--- src/rtl/hazard_controller.sv ---
// Pipeline sequencing controller: forwarding selects, load-use/branch stalls, branch flush, mul/div hold.
// Optional build macro HAZARD_STATS_EN adds saturating stall/flush event counters.
module hazard_controller #(
    parameter int MD_LATENCY = 4  // legal range 2..15
) (
    input  logic       clk,
    input  logic       reset_n,
    input  logic [3:0] id_rs1,
    input  logic [3:0] id_rs2,
    input  logic       id_uses_rs2,
    input  logic       id_branch,
    input  logic       pc_src,
    input  logic [3:0] ex_rd,
    input  logic [3:0] m_rd,
    input  logic [3:0] wb_rd,
    input  logic [1:0] ex_reg_write,
    input  logic [1:0] m_reg_write,
    input  logic [1:0] wb_reg_write,
    input  logic       ex_mem_read,
    input  logic       ex_muldiv,
    output logic       pc_write,
    output logic       ifid_write,
    output logic       ifid_flush,
    output logic       ctrl_flush,
    output logic       idex_write,
    output logic       exm_bubble,
    output logic [1:0] op1_fwd,
    output logic [1:0] op2_fwd,
    output logic [1:0] r0_fwd,
    output logic       md_busy,
    output logic       md_done
`ifdef HAZARD_STATS_EN
   ,output logic [15:0] stall_count,
    output logic [15:0] flush_count
`endif
);

    typedef enum logic [1:0] {IDLE, BUSY, RELEASE} md_state_t;

    localparam logic [3:0] CNT_INIT = 4'(MD_LATENCY - 2);

    md_state_t  state, state_nxt;
    logic [3:0] cnt, cnt_nxt;
    logic       md_stall;
    logic       hz_stall;
    logic [1:0] op1_sel, op2_sel, r0_sel;

    function automatic logic [1:0] fwd_sel(input logic ex_hit, input logic m_hit, input logic wb_hit);
        if (ex_hit)      return 2'b01;
        else if (m_hit)  return 2'b10;
        else if (wb_hit) return 2'b11;
        else             return 2'b00;
    endfunction

    // A load in EX has no data yet, so it never forwards from EX; the load-use stall covers it.
    assign op1_sel = fwd_sel(ex_reg_write[0] && !ex_mem_read && ex_rd == id_rs1,
                             m_reg_write[0] && m_rd == id_rs1,
                             wb_reg_write[0] && wb_rd == id_rs1);
    assign op2_sel = fwd_sel(ex_reg_write[0] && !ex_mem_read && ex_rd == id_rs2,
                             m_reg_write[0] && m_rd == id_rs2,
                             wb_reg_write[0] && wb_rd == id_rs2);
    assign r0_sel  = fwd_sel(ex_reg_write[1] || (ex_reg_write[0] && ex_rd == 4'd0),
                             m_reg_write[1]  || (m_reg_write[0]  && m_rd  == 4'd0),
                             wb_reg_write[1] || (wb_reg_write[0] && wb_rd == 4'd0));

    // The branch comparator reads unforwarded rd1, so any in-flight EX write to rs1 must settle first.
    assign hz_stall = (ex_mem_read && ex_reg_write[0] &&
                       (ex_rd == id_rs1 || (id_uses_rs2 && ex_rd == id_rs2))) ||
                      (id_branch && ex_reg_write[0] && ex_rd == id_rs1);

    always_ff @(posedge clk or negedge reset_n) begin
        if (!reset_n) begin
            state <= IDLE;
            cnt   <= 4'd0;
        end else begin
            state <= state_nxt;
            cnt   <= cnt_nxt;
        end
    end

    always_comb begin
        state_nxt = state;
        cnt_nxt   = cnt;
        md_stall  = 1'b0;
        unique case (state)
            IDLE: begin
                if (ex_muldiv) begin
                    md_stall = 1'b1;
                    if (MD_LATENCY == 2) begin
                        state_nxt = RELEASE;
                    end else begin
                        state_nxt = BUSY;
                        cnt_nxt   = CNT_INIT;
                    end
                end
            end
            BUSY: begin
                md_stall = 1'b1;
                if (cnt == 4'd1) state_nxt = RELEASE;
                else             cnt_nxt   = cnt - 4'd1;
            end
            // Instruction leaves EX this cycle; ex_muldiv still reflects it, so ignore it.
            RELEASE: state_nxt = IDLE;
            default: state_nxt = IDLE;
        endcase
    end

    always_comb begin
        pc_write   = 1'b1;
        ifid_write = 1'b1;
        idex_write = 1'b1;
        ifid_flush = 1'b0;
        ctrl_flush = 1'b0;
        exm_bubble = 1'b0;
        md_busy    = 1'b0;
        md_done    = 1'b0;
        op1_fwd    = 2'b00;
        op2_fwd    = 2'b00;
        r0_fwd     = 2'b00;
        if (reset_n) begin
            op1_fwd = op1_sel;
            op2_fwd = op2_sel;
            r0_fwd  = r0_sel;
            md_done = (state == RELEASE);
            if (md_stall) begin
                pc_write   = 1'b0;
                ifid_write = 1'b0;
                idex_write = 1'b0;
                exm_bubble = 1'b1;
                md_busy    = 1'b1;
            end else if (hz_stall) begin
                pc_write   = 1'b0;
                ifid_write = 1'b0;
                ctrl_flush = 1'b1;
            end else if (pc_src) begin
                ifid_flush = 1'b1;
            end
        end
    end

`ifdef HAZARD_STATS_EN
    always_ff @(posedge clk or negedge reset_n) begin
        if (!reset_n) begin
            stall_count <= 16'd0;
            flush_count <= 16'd0;
        end else begin
            if (!pc_write && stall_count != 16'hFFFF) stall_count <= stall_count + 16'd1;
            if (ifid_flush && flush_count != 16'hFFFF) flush_count <= flush_count + 16'd1;
        end
    end
`endif

endmodule

--- config.mk ---
export PLATFORM = ihp-sg13g2
export DESIGN_NAME = hazard_controller
export DESIGN_NICKNAME = d
export VERILOG_FILES = /design/src/rtl/hazard_controller.sv
export SDC_FILE = /design/constraint.sdc
export NUM_CORES = 1
export LEC_CHECK = 0
export BUFFER_PORTS_ARGS = -buffer_cell sg13g2_buf_4
export CAP_MARGIN = 15
export CELL_PAD_IN_SITES_DETAIL_PLACEMENT = 1
export CELL_PAD_IN_SITES_GLOBAL_PLACEMENT = 1
export CORE_MARGIN = 35
export CORE_UTILIZATION = 34
export CTS_BUF_LIST = sg13g2_buf_8
export DETAILED_ROUTE_END_ITERATION = 8
export GPL_TIMING_DRIVEN = 0
export PLACE_DENSITY_LB_ADDON = 0.1
export SYNTH_ARGS = -nofsm -noshare
export SYNTH_HDL_FRONTEND = slang
export SYNTH_SLANG_ARGS = --single-unit
export TNS_END_PERCENT = 30
--- constraint.sdc ---
create_clock -name clk -period 0.9 [get_ports clk]
set_input_delay 0.045 -clock clk [delete_from_list [all_inputs] [get_ports clk]]
set_output_delay 0.045 -clock clk [all_outputs]
set_load 0.005 [all_outputs]
--- ihp-sg13g2_excerpts/config.mk ---
# From ihp-sg13g2/config.mk (excerpt)
# The design's config.mk overrides what is set with ?=.
export DONT_USE_CELLS += \
sg13g2_lgcp_1 \
sg13g2_sighold \
sg13g2_slgcp_1 \
sg13g2_dfrbp_2
export IO_PLACER_V ?= Metal2
export IO_PLACER_H ?= Metal3
export CORE_MARGIN ?= 17.5
export PLACE_DENSITY ?= 0.65
export MIN_ROUTING_LAYER    ?= Metal2
export MAX_ROUTING_LAYER    ?= Metal5
--- ihp-sg13g2_excerpts/tech.lef ---
# From ihp-sg13g2/lef/sg13g2_tech.lef (excerpt)
LAYER Metal1
  TYPE ROUTING ;
  DIRECTION HORIZONTAL ;
  PITCH 0.42 ;
  WIDTH 0.16 ;
END Metal1
LAYER Metal2
  TYPE ROUTING ;
  DIRECTION VERTICAL ;
  PITCH 0.48 ;
  WIDTH 0.20 ;
END Metal2
LAYER Metal3
  TYPE ROUTING ;
  DIRECTION HORIZONTAL ;
  PITCH 0.42 ;
  WIDTH 0.20 ;
END Metal3
LAYER Metal4
  TYPE ROUTING ;
  DIRECTION VERTICAL ;
  PITCH 0.48 ;
  WIDTH 0.20 ;
END Metal4
LAYER Metal5
  TYPE ROUTING ;
  DIRECTION HORIZONTAL ;
  PITCH 0.42 ;
  WIDTH 0.20 ;
END Metal5
# From ihp-sg13g2/lef/sg13g2_stdcell.lef (excerpt)
SITE CoreSite
  CLASS CORE ;
  SIZE 0.48 BY 3.78 ;
END CoreSite
--- ihp-sg13g2_excerpts/setRC.tcl ---
# From ihp-sg13g2/setRC.tcl (excerpt)
# Resistance in kohm and capacitance in pF, per um of wire. Final timing uses extracted values instead.
set_layer_rc -layer Metal2 -resistance 2.53519E-03 -capacitance 1.69121E-04
set_layer_rc -layer Metal3 -resistance 1.54329E-03 -capacitance 1.82832E-04
set_layer_rc -layer Metal4 -resistance 6.31424E-04 -capacitance 1.66454E-04
set_layer_rc -layer Metal5 -resistance 6.84051E-04 -capacitance 8.57431E-05
set_wire_rc -signal -resistance 2.07259E-03 -capacitance 1.73072E-04
set_wire_rc -clock -resistance 2.48603E-03 -capacitance 1.44812E-04
--- ihp-sg13g2_excerpts/cells.lib ---
/* An excerpt, not the whole library; the values are those that the flow read. It holds, for a
   selection of cell families, the type with the most total area after synthesis (run 1). Some cells
   of the worst setup path after layout (run 1) are included. Some of that path's arcs have their
   delay table, in full. Of an arc's conditions, only those that set its delay on the path are kept.
   Further tables are examples, with their first few index points only. Other cells, attributes and
   tables are omitted. */
/* ihp-sg13g2/lib/sg13g2_stdcell_typ_1p20V_25C.lib */
library (sg13g2_stdcell_typ_1p20V_25C) {
  delay_model : table_lookup;
  capacitive_load_unit (1,pf);
  leakage_power_unit : "1pW";
  time_unit : "1ns";
  voltage_unit : "1V";
  nom_temperature : 25;
  nom_voltage : 1.2;
  operating_conditions (sg13g2_stdcell_typ_1p20V_25C) {
    process : 1;
    temperature : 25;
    voltage : 1.2;
  }
  lu_table_template (TIMING_DELAY_7x7ds1) {
    variable_1 : input_net_transition;
    variable_2 : total_output_net_capacitance;
  }
  power_lut_template (passive_POWER_7x1ds1) {
    variable_1 : input_transition_time;
  }
  cell (sg13g2_a21o_1) {
    area : 12.7008;
    pin (X) {
      direction : "output";
      function : "((A1*A2)+B1)";
      max_capacitance : 0.3;
      timing () {
        related_pin : "A2";
        timing_sense : positive_unate;
        timing_type : combinational;
        when : "!B1";
        cell_rise (TIMING_DELAY_7x7ds1) {
          index_1 ("0.0186, 0.0966, 0.174, 0.3294, 0.6408, 1.263, 2.5074");
          index_2 ("0.001, 0.0234, 0.039, 0.0648, 0.108, 0.18, 0.3");
          values ( \
            "0.0846909, 0.155278, 0.199183, 0.271057, 0.390935, 0.59023, 0.922085", \
            "0.117911, 0.188922, 0.232824, 0.304773, 0.424575, 0.62442, 0.95584", \
            "0.142171, 0.214277, 0.258252, 0.330322, 0.450171, 0.649512, 0.981379", \
            "0.17877, 0.252846, 0.296815, 0.3688, 0.488619, 0.687889, 1.01985", \
            "0.232075, 0.311295, 0.355585, 0.427341, 0.546953, 0.74658, 1.07855", \
            "0.304253, 0.394796, 0.439326, 0.510855, 0.629981, 0.829792, 1.16153", \
            "0.400099, 0.509819, 0.556676, 0.629451, 0.749362, 0.949057, 1.28164" \
          );
        }
      }
    }
    pin (A1) {
      direction : "input";
      capacitance : 0.00271758;
    }
    pin (A2) {
      direction : "input";
      capacitance : 0.00280734;
    }
    pin (B1) {
      direction : "input";
      capacitance : 0.00263163;
    }
  }
  cell (sg13g2_buf_1) {
    area : 7.2576;
    pin (X) {
      direction : "output";
      function : "A";
      max_capacitance : 0.3;
      timing () {
        related_pin : "A";
        timing_sense : positive_unate;
        timing_type : combinational;
        cell_rise (TIMING_DELAY_7x7ds1) {
          index_1 ("0.0186, 0.0966, 0.174, 0.3294, 0.6408, 1.263, 2.5074");
          index_2 ("0.001, 0.0234, 0.039, 0.0648, 0.108, 0.18, 0.3");
          values ( \
            "0.0497009, 0.115315, 0.158891, 0.230819, 0.350969, 0.551218, 0.884669", \
            "0.0829743, 0.149228, 0.192875, 0.26469, 0.385024, 0.585176, 0.91895", \
            "0.103788, 0.170779, 0.214343, 0.286279, 0.406452, 0.606907, 0.940268", \
            "0.132908, 0.202704, 0.246186, 0.317797, 0.437829, 0.63809, 0.971759", \
            "0.172056, 0.249008, 0.292117, 0.363637, 0.483223, 0.683356, 1.01661", \
            "0.224761, 0.315172, 0.358203, 0.429152, 0.5489, 0.747993, 1.08054", \
            "0.295565, 0.406667, 0.45348, 0.525325, 0.64542, 0.845755, 1.1786" \
          );
        }
      }
    }
    pin (A) {
      direction : "input";
      capacitance : 0.00226339;
    }
  }
  cell (sg13g2_dfrbpq_1) {
    area : 48.9888;
    cell_leakage_power : 510.516;
    pin (Q) {
      direction : "output";
      function : "IQ";
      max_capacitance : 0.3;
    }
    pin (CLK) {
      direction : "input";
      capacitance : 0.00276968;
      internal_power () {
        rise_power (passive_POWER_7x1ds1) {
          index_1 ("0.0186, 0.0966");
          values ( \
            "0.0110468, 0.0106605" \
          );
        }
      }
    }
    pin (D) {
      direction : "input";
      capacitance : 0.00141962;
    }
    pin (RESET_B) {
      direction : "input";
      capacitance : 0.00508666;
    }
    ff (IQ,IQN) {
      clear : "RESET_B'";
      clocked_on : "CLK";
      next_state : "D";
    }
  }
  cell (sg13g2_nor3_1) {
    area : 9.072;
    cell_leakage_power : 95.0841;
    pin (Y) {
      direction : "output";
      function : "!(A+B+C)";
      max_capacitance : 0.3;
    }
    pin (A) {
      direction : "input";
      capacitance : 0.00301098;
    }
    pin (B) {
      direction : "input";
      capacitance : 0.00302226;
    }
    pin (C) {
      direction : "input";
      capacitance : 0.00289876;
    }
  }
  cell (sg13g2_o21ai_1) {
    area : 9.072;
    pin (Y) {
      direction : "output";
      function : "!((A1+A2)*B1)";
      max_capacitance : 0.3;
      timing () {
        related_pin : "A2";
        timing_sense : negative_unate;
        timing_type : combinational;
        cell_rise (TIMING_DELAY_7x7ds1) {
          index_1 ("0.0186, 0.0966, 0.174, 0.3294, 0.6408, 1.263, 2.5074");
          index_2 ("0.001, 0.0234, 0.039, 0.0648, 0.108, 0.18, 0.3");
          values ( \
            "0.0584838, 0.216364, 0.323736, 0.501108, 0.797254, 1.29094, 2.11355", \
            "0.0878974, 0.251992, 0.359716, 0.537206, 0.834034, 1.32767, 2.1505", \
            "0.108542, 0.286795, 0.394957, 0.572486, 0.869307, 1.3633, 2.186", \
            "0.138326, 0.351492, 0.466028, 0.646014, 0.942668, 1.43697, 2.25916", \
            "0.182284, 0.454787, 0.590403, 0.787454, 1.09313, 1.58775, 2.4096", \
            "0.246029, 0.602823, 0.773941, 1.01491, 1.36082, 1.8818, 2.7062", \
            "0.341258, 0.812032, 1.03885, 1.34698, 1.78162, 2.39048, 3.28783" \
          );
        }
      }
    }
    pin (A1) {
      direction : "input";
      capacitance : 0.00337155;
    }
    pin (A2) {
      direction : "input";
      capacitance : 0.0033406;
    }
    pin (B1) {
      direction : "input";
      capacitance : 0.00320963;
    }
  }
  cell (sg13g2_xor2_1) {
    area : 14.5152;
    cell_leakage_power : 184.817;
    pin (X) {
      direction : "output";
      function : "(A^B)";
      max_capacitance : 0.3;
    }
    pin (A) {
      direction : "input";
      capacitance : 0.00574527;
    }
    pin (B) {
      direction : "input";
      capacitance : 0.00513561;
    }
  }
}
=== Yosys cells after proc, flatten, opt, wreduce, memory -nomap -nowiden ===
Index checks and enable logic that the tools add are counted.

* Register bits after elaboration: 6
* Input port bits: 33
* Output and inout bits: 14
* Word-level logic and storage cells: 78

* Muxes and demuxes: 35
* Add/sub/neg operators: 1
* Reduce and logical (&&, ||, !) cells: 28
* Equality and inequality tests: 12

{| class="wikitable"
|+ Operators with widths
! kind !! count
|-
| 2-bit 2-to-1 mux || 14
|-
| 4-bit == test || 6
|-
| 1-bit 2-to-1 mux || 16
|-
| 1-bit logical AND || 15
|-
| 4-bit logical NOT || 3
|-
| 4-bit 2-to-1 mux || 2
|-
| 4-bit case mux with 2 select lines || 1
|-
| 2-bit inequality test, second input constant || 3
|-
| 1-bit logical OR || 5
|-
| 4-bit by 1-bit == test with 1-bit output, second input constant || 1
|-
| 2-bit case mux with 2 select lines || 1
|-
| 4-bit by 1-bit subtractor with 4-bit output, second input constant || 1
|-
| 3-bit AND reduction || 1
|-
| 2-bit by 1-bit == test with 1-bit output, second input constant || 1
|-
| 2-bit == test, second input constant || 1
|-
| 2-bit logical NOT || 1
|-
| 1-bit case mux with 2 select lines || 1
|-
| 2-bit AND reduction || 1
|-
| 2-bit nonzero test || 1
|-
| 1-bit logical NOT || 1
|}

=== Depth between registers and ports, before layout ===
Gate-level depths: netlist (run 1).

* Depth in word-level cells: 8
* Gate-level depth with buffers: 5
* Mapped depth without buffers: 4

=== Least setup slack after synthesis (run 1) ===
Ideal clock, no wire load.

* Path type: register -> register
* Start point: register cnt[0]
* End point: register cnt[3]
* Stages on the path, launching flop included: 5
* Path slack: 0.185 ns
* Library setup time: 0.117 ns
* Data required time: 0.783 ns
* Buffers on the path: 0
* Period minus slack after synthesis: 0.715 ns
* Arrival: 0.598 ns
* Cells stage by stage: dfrbpq_1 nor4_1 mux2_1 a22oi_1 inv_1

* Word-level cells in the longest chain between the ends: 3
* Elaborated cells on any way between the ends: 6
* Classes of those cells: add/sub (1); eq/ne (2); mux (2); reduce/logical (1)

{| class="wikitable"
|+ Ends and longest elaborated chain
! item !! line !! source
|-
| start: declaration || 43 || <nowiki>logic [3:0] cnt, cnt_nxt;</nowiki>
|-
| start signal: assignment || 77 || <nowiki>cnt <= cnt_nxt;</nowiki>
|-
| 4-bit by 1-bit subtractor with 4-bit output / 4-bit by 1-bit == test with 1-bit output (equally long branches) || 100, 99 ||
|-
| 4-bit 2-to-1 mux / 2-bit inequality test (equally long branches) || n/a ||
|-
| 4-bit case mux with 2 select lines / 3-bit AND reduction (equally long branches) || n/a ||
|}

Several ways; a longest one is shown, not always the timed one. The select of a mux whose other input is x is not followed.
A chain may end at the register's enable or synchronous reset.

=== Worst setup path in the final report (run 1) ===
* Start point: register state[0]
* End point: output port pc_write

* Word-level cells in the longest chain between the ends: 4
* Elaborated cells on any way between the ends: 5
* Classes of those cells: eq/ne (1); mux (3); reduce/logical (1)

{| class="wikitable"
|+ Ends and longest elaborated chain
! item !! line !! source
|-
| start: declaration || 42 || <nowiki>md_state_t state, state_nxt;</nowiki>
|-
| start signal: assignment || 76 || <nowiki>state <= state_nxt;</nowiki>
|-
| 2-bit by 1-bit == test with 1-bit output / 2-bit logical NOT (equally long branches) || 85 || <nowiki>unique case (state)</nowiki>
|-
| 1-bit case mux with 2 select lines * || 85 ||
|-
| 1-bit 2-to-1 mux * || 125 || <nowiki>if (md_stall) begin</nowiki>
|-
| 1-bit 2-to-1 mux * || 120 || <nowiki>if (reset_n) begin</nowiki>
|-
| end: declaration || 21 || <nowiki>output logic pc_write,</nowiki>
|}

Every way passes the cells marked *; elsewhere a longest branch is shown, timed or not.

=== Use of the excerpt's cells after synthesis (run 1) ===
{| class="wikitable"
|+ Cells by type
! cell !! count !! area of all instances (um2)
|-
| dfrbpq_1 || 6 || 293.9
|-
| xor2_1 || 17 || 246.8
|-
| nor3_1 || 10 || 90.7
|-
| a21o_1 || 3 || 38.1
|-
| o21ai_1 || 3 || 27.2
|-
| buf_1 || 3 || 21.8
|-
| other types (20) || 65 || 665.7
|-
| total || 107 || 1384.2
|}

=== Slew, load and delay along the final worst setup path (run 1) ===
Loads are pin plus wire capacitance. Wire resistance can move a delay away from a plain table lookup.

* Path type: register -> output
* Launch clock arrival: 0.1200 ns

{| class="wikitable"
|+ Arc by arc
! cell !! timing arc !! edge in and out !! wire delay to the input (ns) !! input transition (ns) !! fanout !! load (pF) !! cell delay (ns)
|-
| dfrbpq_2 || CLK to Q || rise to fall || 0.0000 || 0.0208 || 8 || 0.0351 || 0.2139
|-
| o21ai_1 || A2 to Y || fall to rise || 0.0005 || 0.0664 || 1 || 0.0051 || 0.1064
|-
| buf_2 || A to X || rise to rise || 0.0000 || 0.0905 || 4 || 0.0189 || 0.1183
|-
| a21o_1 || A2 to X || rise to rise || 0.0002 || 0.0505 || 2 || 0.0077 || 0.1193
|-
| buf_1 || A to X || rise to rise || 0.0001 || 0.0458 || 1 || 0.0054 || 0.0742
|-
| buf_4 || A to X || rise to rise || 0.0000 || 0.0320 || 1 || 0.0094 || 0.0849
|}

* Arrival: 0.8381 ns
* Data required time: 0.8550 ns
* Path slack: 0.0169 ns

==> run_results.csv, run 1 <==
group,metric,value,unit
status,outcome,"finished, final reports clean",
job,max-cap-violations,0,
detailed_routing,wl,5.22,mm
detailed_routing,metal2_length,3.01,mm
pwr,p_int,0.00114,W
pwr,p_sw_frac,0.297,
sta,period_needed,0.883,ns
cts,clkSlewWorstSetupHoldPaths,0.02,ns
cts,insertion_delay,0.12,ns
detailed_routing,num_vias,929,
cts,numCtsBuffers,3,
place,pre_cts_slack,-0.372,ns
sta,drv_fanout,0,
layout,post-route-util,0.582,
synthesis,netlist_area,1380,µm²
synthesis,ys_warn_count,1,
setup_path,path_depth,5,
setup_path,crit-reg2reg-launch,"cnt[0]$_DFFE_PN0P_",
setup_path,critical_path.cell_chain,"o21ai_1, buf_2, a21o_1, buf_1, buf_4",
setup_path,startpoint,"state[0]$_DFFE_PN0P_",
synthesis,syn-num-nets,140,
layout,diodes,0,
setup_path,cp-end-kind,"output pin",
synthesis,syn_avg_cell_area,12.9,µm²
cts,cts.path.max_buffers,2,
setup_path,slowest_delay,0.21,ns
setup_path,ff2ff_path_depth,4,
pwr,ir_drop,2.10,mV
synthesis,yosys.area.top_type_share,0.212,
floorplanning,fp-row-count,16,
synthesis,seq_area_frac_synth,0.212,
setup_path,cp.required,0.85,ns
pwr,power_leakage,103,nW
setup_path,critPathLaunchType,"register",
floorplanning,die_w,134,µm
pwr,p_switching,0.000482,W
place,hpwl,4.57,mm
synthesis,synth_area_leader_cell,"dfrbpq_1",
layout,drive_gt1_frac,0.381,
floorplanning,die_h,134,µm
layout,fin_cells,160,
setup_path,cp_slowest_cell,"dfrbpq_2",
global_routing,first_global_vias,1060,
setup_path,r2r_slack,0.06,ns
floorplanning,taps,0,
detailed_routing,dr.first_iter.drc_count,51,
cts,cts_hold_buffers,0,
sta,worstMarginPinSlew,0.185,ns
sta,holdWs,0.132,ns
cts,cts_root_buffer,"buf_8",
detailed_routing,wl_metal4,33,µm
cts,cts_tree,"done",
sta,setup_violations,0,
pwr,comb_power_share,0.401,
detailed_routing,wl_metal3,2.18,mm
global_routing,grt_start_max_net_pins,9,
detailed_routing,dr.pass1.iters,4,
sta,hold_viol,0,
floorplanning,start_util,0.361,
synthesis,netlist_instances,107,
global_routing,antenna_found_initial,0,
detailed_routing,ant_nets,0,
hold_path,hp-class,"primary input to async pin",
sta,fin_skew,0.00169,ns
sta,final_max_slew_viol_count,0,
layout,final_net_count,195,
detailed_routing,vias_per_cell,5.81,
cts,cts.sinks,6,
sta,rsz0062_at_grt,"true",
floorplanning,io_pins,47,
sta,relSlewSlack,0.926,
detailed_routing,drc,0,
place,gp_congestion,0.527,
layout,area_growth,61.2,%
floorplanning,coreArea,3830,µm²
synthesis,synth_seq_cells,6,
synthesis,netlist_top_cells_area,"dfrbpq_1 (21%), xor2_1 (18%), nor3_1 (6.6%)",
place,place_inst,155,
setup_path,crit_buf_inv,3,
sta,setup_slack,0.0169,ns
global_routing,grt_usage,0.0396,
setup_path,cp_max_fo,8,
setup_path,cp.arrival,0.84,ns
sta,tns,0,ns
setup_path,r2r-end,"cnt[3]$_DFFE_PN0P_",
synthesis,yosys.cell_types.count,26,
setup_path,path_delay_family,"buffers and inverters",
setup_path,worstSetupPathType,"register to output pin",
sta,finalCritPeriodShare,0.981,
pwr,p_clk_frac,0.205,
setup_path,endpoint,"pc_write",
cts,htree_levels,1,
global_routing,grt_pass1_wl,7.61,mm
global_routing,grt_overflow,0,
detailed_routing,wl_per_cell,32.6,µm
place,io_buffers,46,
pwr,power.density,726,nW/µm²
sta,max_freq,1.13,GHz
floorplanning,die_area,17900,µm²
pwr,p_seq_frac,0.393,
==> metrics by stage <==
stage / instance area, µm² / total power (W)
6_report: 2230 / 0.00162
2_1_floorplan: 1380 / 0.000935
3_3_place_gp: 2050 / 0.00120
4_1_cts: 2200 / 0.00162
5_1_grt: 2230 / 0.00173
3_5_place_dp: 2070 / 0.00125
==> power by group through the flow <==
stage               sequential (W)  clock [W]  combinational (W)
floorplan                 0.000594          0           0.000341
global placement          0.000615          0           0.000587
detailed placement        0.000628          0           0.000621
CTS                       0.000632   0.000340           0.000646
global route              0.000652   0.000351           0.000725
finish                    0.000637   0.000333           0.000651
==> worst reg2reg max path, stage by stage (launching register included) <==
cell and delay, ns:
dfrbpq_1 0.24, nor4_1 0.22, mux2_1 0.16, a22oi_1 0.07, inv_1 0.04
==> state kept, by name (all words and copies together) (netlist names) <==
| register | count |
|---|---|
| cnt | 4 |
| state | 2 |
==> repair_timing <==
item / in CTS / in global routing
pin swaps: 4 / 6
gates resized for setup: 9 / 4
setup buffers: 3 / 0
setup endpoints to repair: 12 / 5
==> cell usage in the layout (no fill, tap or decap) <==
master / count
nand4_1: 2
a22oi_1: 6
nand2_1: 1
inv_2: 1
a21o_1: 3
a21oi_1: 5
and4_2: 1
nor4_2: 3
and3_1: 4
nor3_2: 1
buf_1: 5
nor3_1: 9
buf_8: 4
and4_1: 1
mux2_1: 1
buf_4: 45
dfrbpq_2: 2
nand2b_1: 4
a221oi_1: 2
nor2_1: 4
o21ai_1: 3
dfrbpq_1: 4
buf_2: 1
inv_4: 1
buf_16: 1
inv_1: 7
nand3_1: 4
xor2_1: 17
nor2_2: 1
nor2b_1: 8
xnor2_1: 4
and2_1: 2
nor4_1: 2
or3_1: 1
==> area by class of cell <==
class / instances / area [µm²]
Fill cell: 282 / 1600
Multi-Input combinational cell: 89 / 1040
Timing Repair Buffer: 50 / 744
Sequential cell: 6 / 298
Clock buffer: 3 / 70.8
Inverter: 9 / 56.2
Buffer: 3 / 23.6
==> cell families after synthesis <==
group | after synthesis | share of synthesized area
XOR/XNOR | 21 | 0.220
buffers and inverters | 12 | 0.0524
AND/OR/NAND/NOR | 48 | 0.354
AO/OA/AOI/OAI | 19 | 0.148
flip-flops | 6 | 0.212
multiplexers | 1 | 0.0131
==> per-layer routing <==
metal,share of wire,up-vias,global-route usage
Metal4,0.0063,0,0
Metal3,0.42,10,0.0596
Metal5,0,-,0
Metal2,0.58,427,0.104
Metal1,-,492,-
==> cells in the mapped netlist <==
cell type  count
nand3_1        4
buf_1          3
nor4_1         3
or3_1          1
and3_1         4
nor3_1        10
dfrbpq_1       6
o21ai_1        3
a21o_1         3
a21oi_1        5
inv_2          1
nor2_1         5
nor2b_1        8
a221oi_1       2
a22oi_1        6
xnor2_1        4
and4_2         1
inv_1          8
and4_1         1
nand2_1        1
nand2b_1       4
xor2_1        17
and2_1         2
mux2_1         1
nor4_2         2
nand4_1        2
==> how the worst min path moves through the flow <==
stage	from	endpoint	cells past startpoint
2_1_floorplan	reset_n	cnt[0]$_DFFE_PN0P_	0
3_3_place_gp	reset_n	cnt[1]$_DFFE_PN0P_	1
3_5_place_dp	pc_src	ifid_flush	3
4_1_cts	reset_n	state[1]$_DFFE_PN0P_	1
5_1_grt	reset_n	state[1]$_DFFE_PN0P_	1
6_report	reset_n	state[1]$_DFFE_PN0P_	1
Note: power is estimated with default switching activity, not from simulation.
==> run 2: changes to the inputs <==
--- a/config.mk
+++ b/config.mk
@@ -5,14 +5,14 @@
 export SDC_FILE = /design/constraint.sdc
 export NUM_CORES = 1
 export LEC_CHECK = 0
-export BUFFER_PORTS_ARGS = -buffer_cell sg13g2_buf_4
 export CAP_MARGIN = 15
 export CELL_PAD_IN_SITES_DETAIL_PLACEMENT = 1
-export CELL_PAD_IN_SITES_GLOBAL_PLACEMENT = 1
+export CELL_PAD_IN_SITES_GLOBAL_PLACEMENT = 2
 export CORE_MARGIN = 35
-export CORE_UTILIZATION = 34
+export CORE_UTILIZATION = 36
 export CTS_BUF_LIST = sg13g2_buf_8
 export DETAILED_ROUTE_END_ITERATION = 8
+export DONT_BUFFER_PORTS = 1
 export GPL_TIMING_DRIVEN = 0
 export PLACE_DENSITY_LB_ADDON = 0.1
 export SYNTH_ARGS = -nofsm -noshare
==> run 2 against run 1 <==
Effect of this change: clock skew shrank 0.0014 ns; sequential power shrank 2%; cell count shrank 26%; final area shrank 31%; wire length shrank 11%; maximum frequency grew 6.5%; first-iteration DRC count shrank 53%; global-route usage shrank 0.47 points; core utilization shrank 15 points; clock-buffer cell count is the same; worst hold slack lost 0.11 ns; critical path type unchanged.
==> run_results.csv, run 2 (same netlist as run 1, synthesis figures left out) <==
group,metric,value,unit
status,outcome,"finished, final reports clean",
setup_path,cp-end-kind,"output pin",
setup_path,crit-reg2reg-launch,"state[0]$_DFFE_PN0P_",
layout,drive_gt1_frac,0.110,
detailed_routing,metal2_length,2.11,mm
detailed_routing,dr.pass1.iters,4,
floorplanning,die_area,17400,µm²
floorplanning,die_h,132,µm
cts,htree_levels,1,
floorplanning,start_util,0.394,
setup_path,cp.arrival,0.78,ns
detailed_routing,wl_metal4,14,µm
cts,numCtsBuffers,3,
setup_path,cp_max_fo,7,
cts,cts.path.max_buffers,2,
layout,post-route-util,0.436,
setup_path,slowest_delay,0.20,ns
place,io_buffers,0,
layout,fillers,269,
layout,largest_reg_flops,4,
floorplanning,coreArea,3510,µm²
cts,cts_tree,"done",
sta,holdWs,0.0212,ns
place,hpwl,4.03,mm
global_routing,grt_pass1_wl,6.41,mm
layout,regMostFlops,"cnt",
detailed_routing,vias_per_cell,6.49,
detailed_routing,drc,0,
sta,final_max_slew_viol_count,0,
layout,final_net_count,153,
pwr,power.density,930,nW/µm²
cts,cts_hold_buffers,0,
setup_path,r2r-end,"cnt[2]$_DFFE_PN0P_",
global_routing,antenna_found_initial,0,
setup_path,cp.required,0.85,ns
layout,final_cell_mix,"xor2_1 (17), nor3_1 (10), buf_1 (9), nor2b_1 (8), inv_1 (7)",
detailed_routing,wl_metal3,2.51,mm
sta,worstMarginPinSlew,0.230,ns
global_routing,grt_usage,0.0350,
layout,area_growth,10.6,%
global_routing,first_global_vias,803,
sta,period_needed,0.830,ns
sta,fin_skew,0.000306,ns
detailed_routing,dr.first_iter.drc_count,24,
layout,final_common_cell,"xor2_1",
cts,cts.sinks,6,
floorplanning,taps,0,
global_routing,grt_start_max_net_pins,13,
sta,relSlewSlack,0.908,
detailed_routing,wl,4.63,mm
layout,diodes,0,
sta,setup_violations,0,
global_routing,grt_overflow,0,
setup_path,critical_path.cell_chain,"o21ai_1, buf_4, a21o_1, buf_2",
setup_path,cp_slowest_cell,"dfrbpq_2",
place,gp_congestion,0.542,
cts,clkSlewWorstSetupHoldPaths,0.02,ns
sta,hold_viol,0,
setup_path,critPathLaunchType,"register",
cts,cts_root_buffer,"buf_8",
floorplanning,io_pins,47,
job,max-cap-violations,0,
setup_path,r2r_slack,0.08,ns
setup_path,ff2ff_path_depth,5,
sta,finalCritPeriodShare,0.922,
pwr,power_leakage,118,nW
sta,max_freq,1.21,GHz
cts,insertion_delay,0.12,ns
layout,reg.largest.list,"cnt: 4 flops, state: 2 flops",
detailed_routing,num_vias,766,
sta,drv_fanout,0,
floorplanning,die_w,132,µm
detailed_routing,wl_per_cell,39.2,µm
setup_path,worstSetupPathType,"register to output pin",
pwr,ir_drop,21.4,mV
detailed_routing,ant_nets,0,
floorplanning,fp-row-count,15,
hold_path,hp-class,"primary input to async pin",
## run 2: worst max path at each step
| stage | from | endpoint | slack [ns] | depth (start not counted) |
|---|---|---|---|---|
| finish | state[0]$_DFFE_PN0P_ | pc_write | 0.07 | 4 |
| global route | ex_rd[0] | pc_write | -0.005 | 5 |
| CTS | state[0]$_DFFE_PN0P_ | pc_write | 0.005 | 4 |
| floorplan | cnt[0]$_DFFE_PN0P_ | cnt[3]$_DFFE_PN0P_ | 0.19 | 4 |
| detailed placement | state[0]$_DFFE_PN0P_ | pc_write | 0.03 | 4 |
| global placement | state[0]$_DFFE_PN0P_ | md_busy | 0.05 | 4 |
## run 2: cell type report
cell class	instances	area, µm²	share of cell area
Inverter	9	52.6	0.0344
Sequential cell	6	298	0.194
Multi-Input combinational cell	89	1020	0.667
Buffer	3	30.8	0.0201
Timing Repair Buffer	8	58.1	0.0379
Clock buffer	3	70.8	0.0462
## run 2: where the power goes
group / internal (W) / switching (W)
registers: 0.000530 / 0.0000943
clock network: 0.000244 / 0.0000822
logic: 0.000247 / 0.000226
## run 2: routing by layer
metal	global-route usage	part of all wire
Metal4	0	0.0030
Metal2	0.0724	0.46
Metal3	0.0676	0.54
Metal5	0	0
## run 2: repair_timing
| action | CTS | global route |
|---|---|---|
| setup endpoints to repair | 5 | 1 |
| setup buffers | 0 | 8 |
| gates resized for setup | 6 | 1 |
| pin swaps | 0 | 3 |
## run 2: per-stage QoR
| stage | TNS, ns | setup WS (ns) | instance area [µm²] | cells | total power, W |
|---|---|---|---|---|---|
| after CTS | 0 | 0.00518 | 1470 | 110 | 0.00139 |
| after global placement | 0 | 0.0496 | 1380 | 107 | 0.00102 |
| after global routing | -0.00502 | -0.00502 | 1530 | 118 | 0.00150 |
| after detailed placement | 0 | 0.0323 | 1380 | 107 | 0.00103 |
| final | 0 | 0.0704 | 1530 | 118 | 0.00142 |
| after floorplan | 0 | 0.185 | 1380 | 107 | 0.000935 |
## run 2: critical path: cells and delay by family, from the launching register on
kind	cells	cell delay [ns]
DFF	1	0.20
buffers and inverters	2	0.22
AOI/OAI and AO/OA	2	0.24
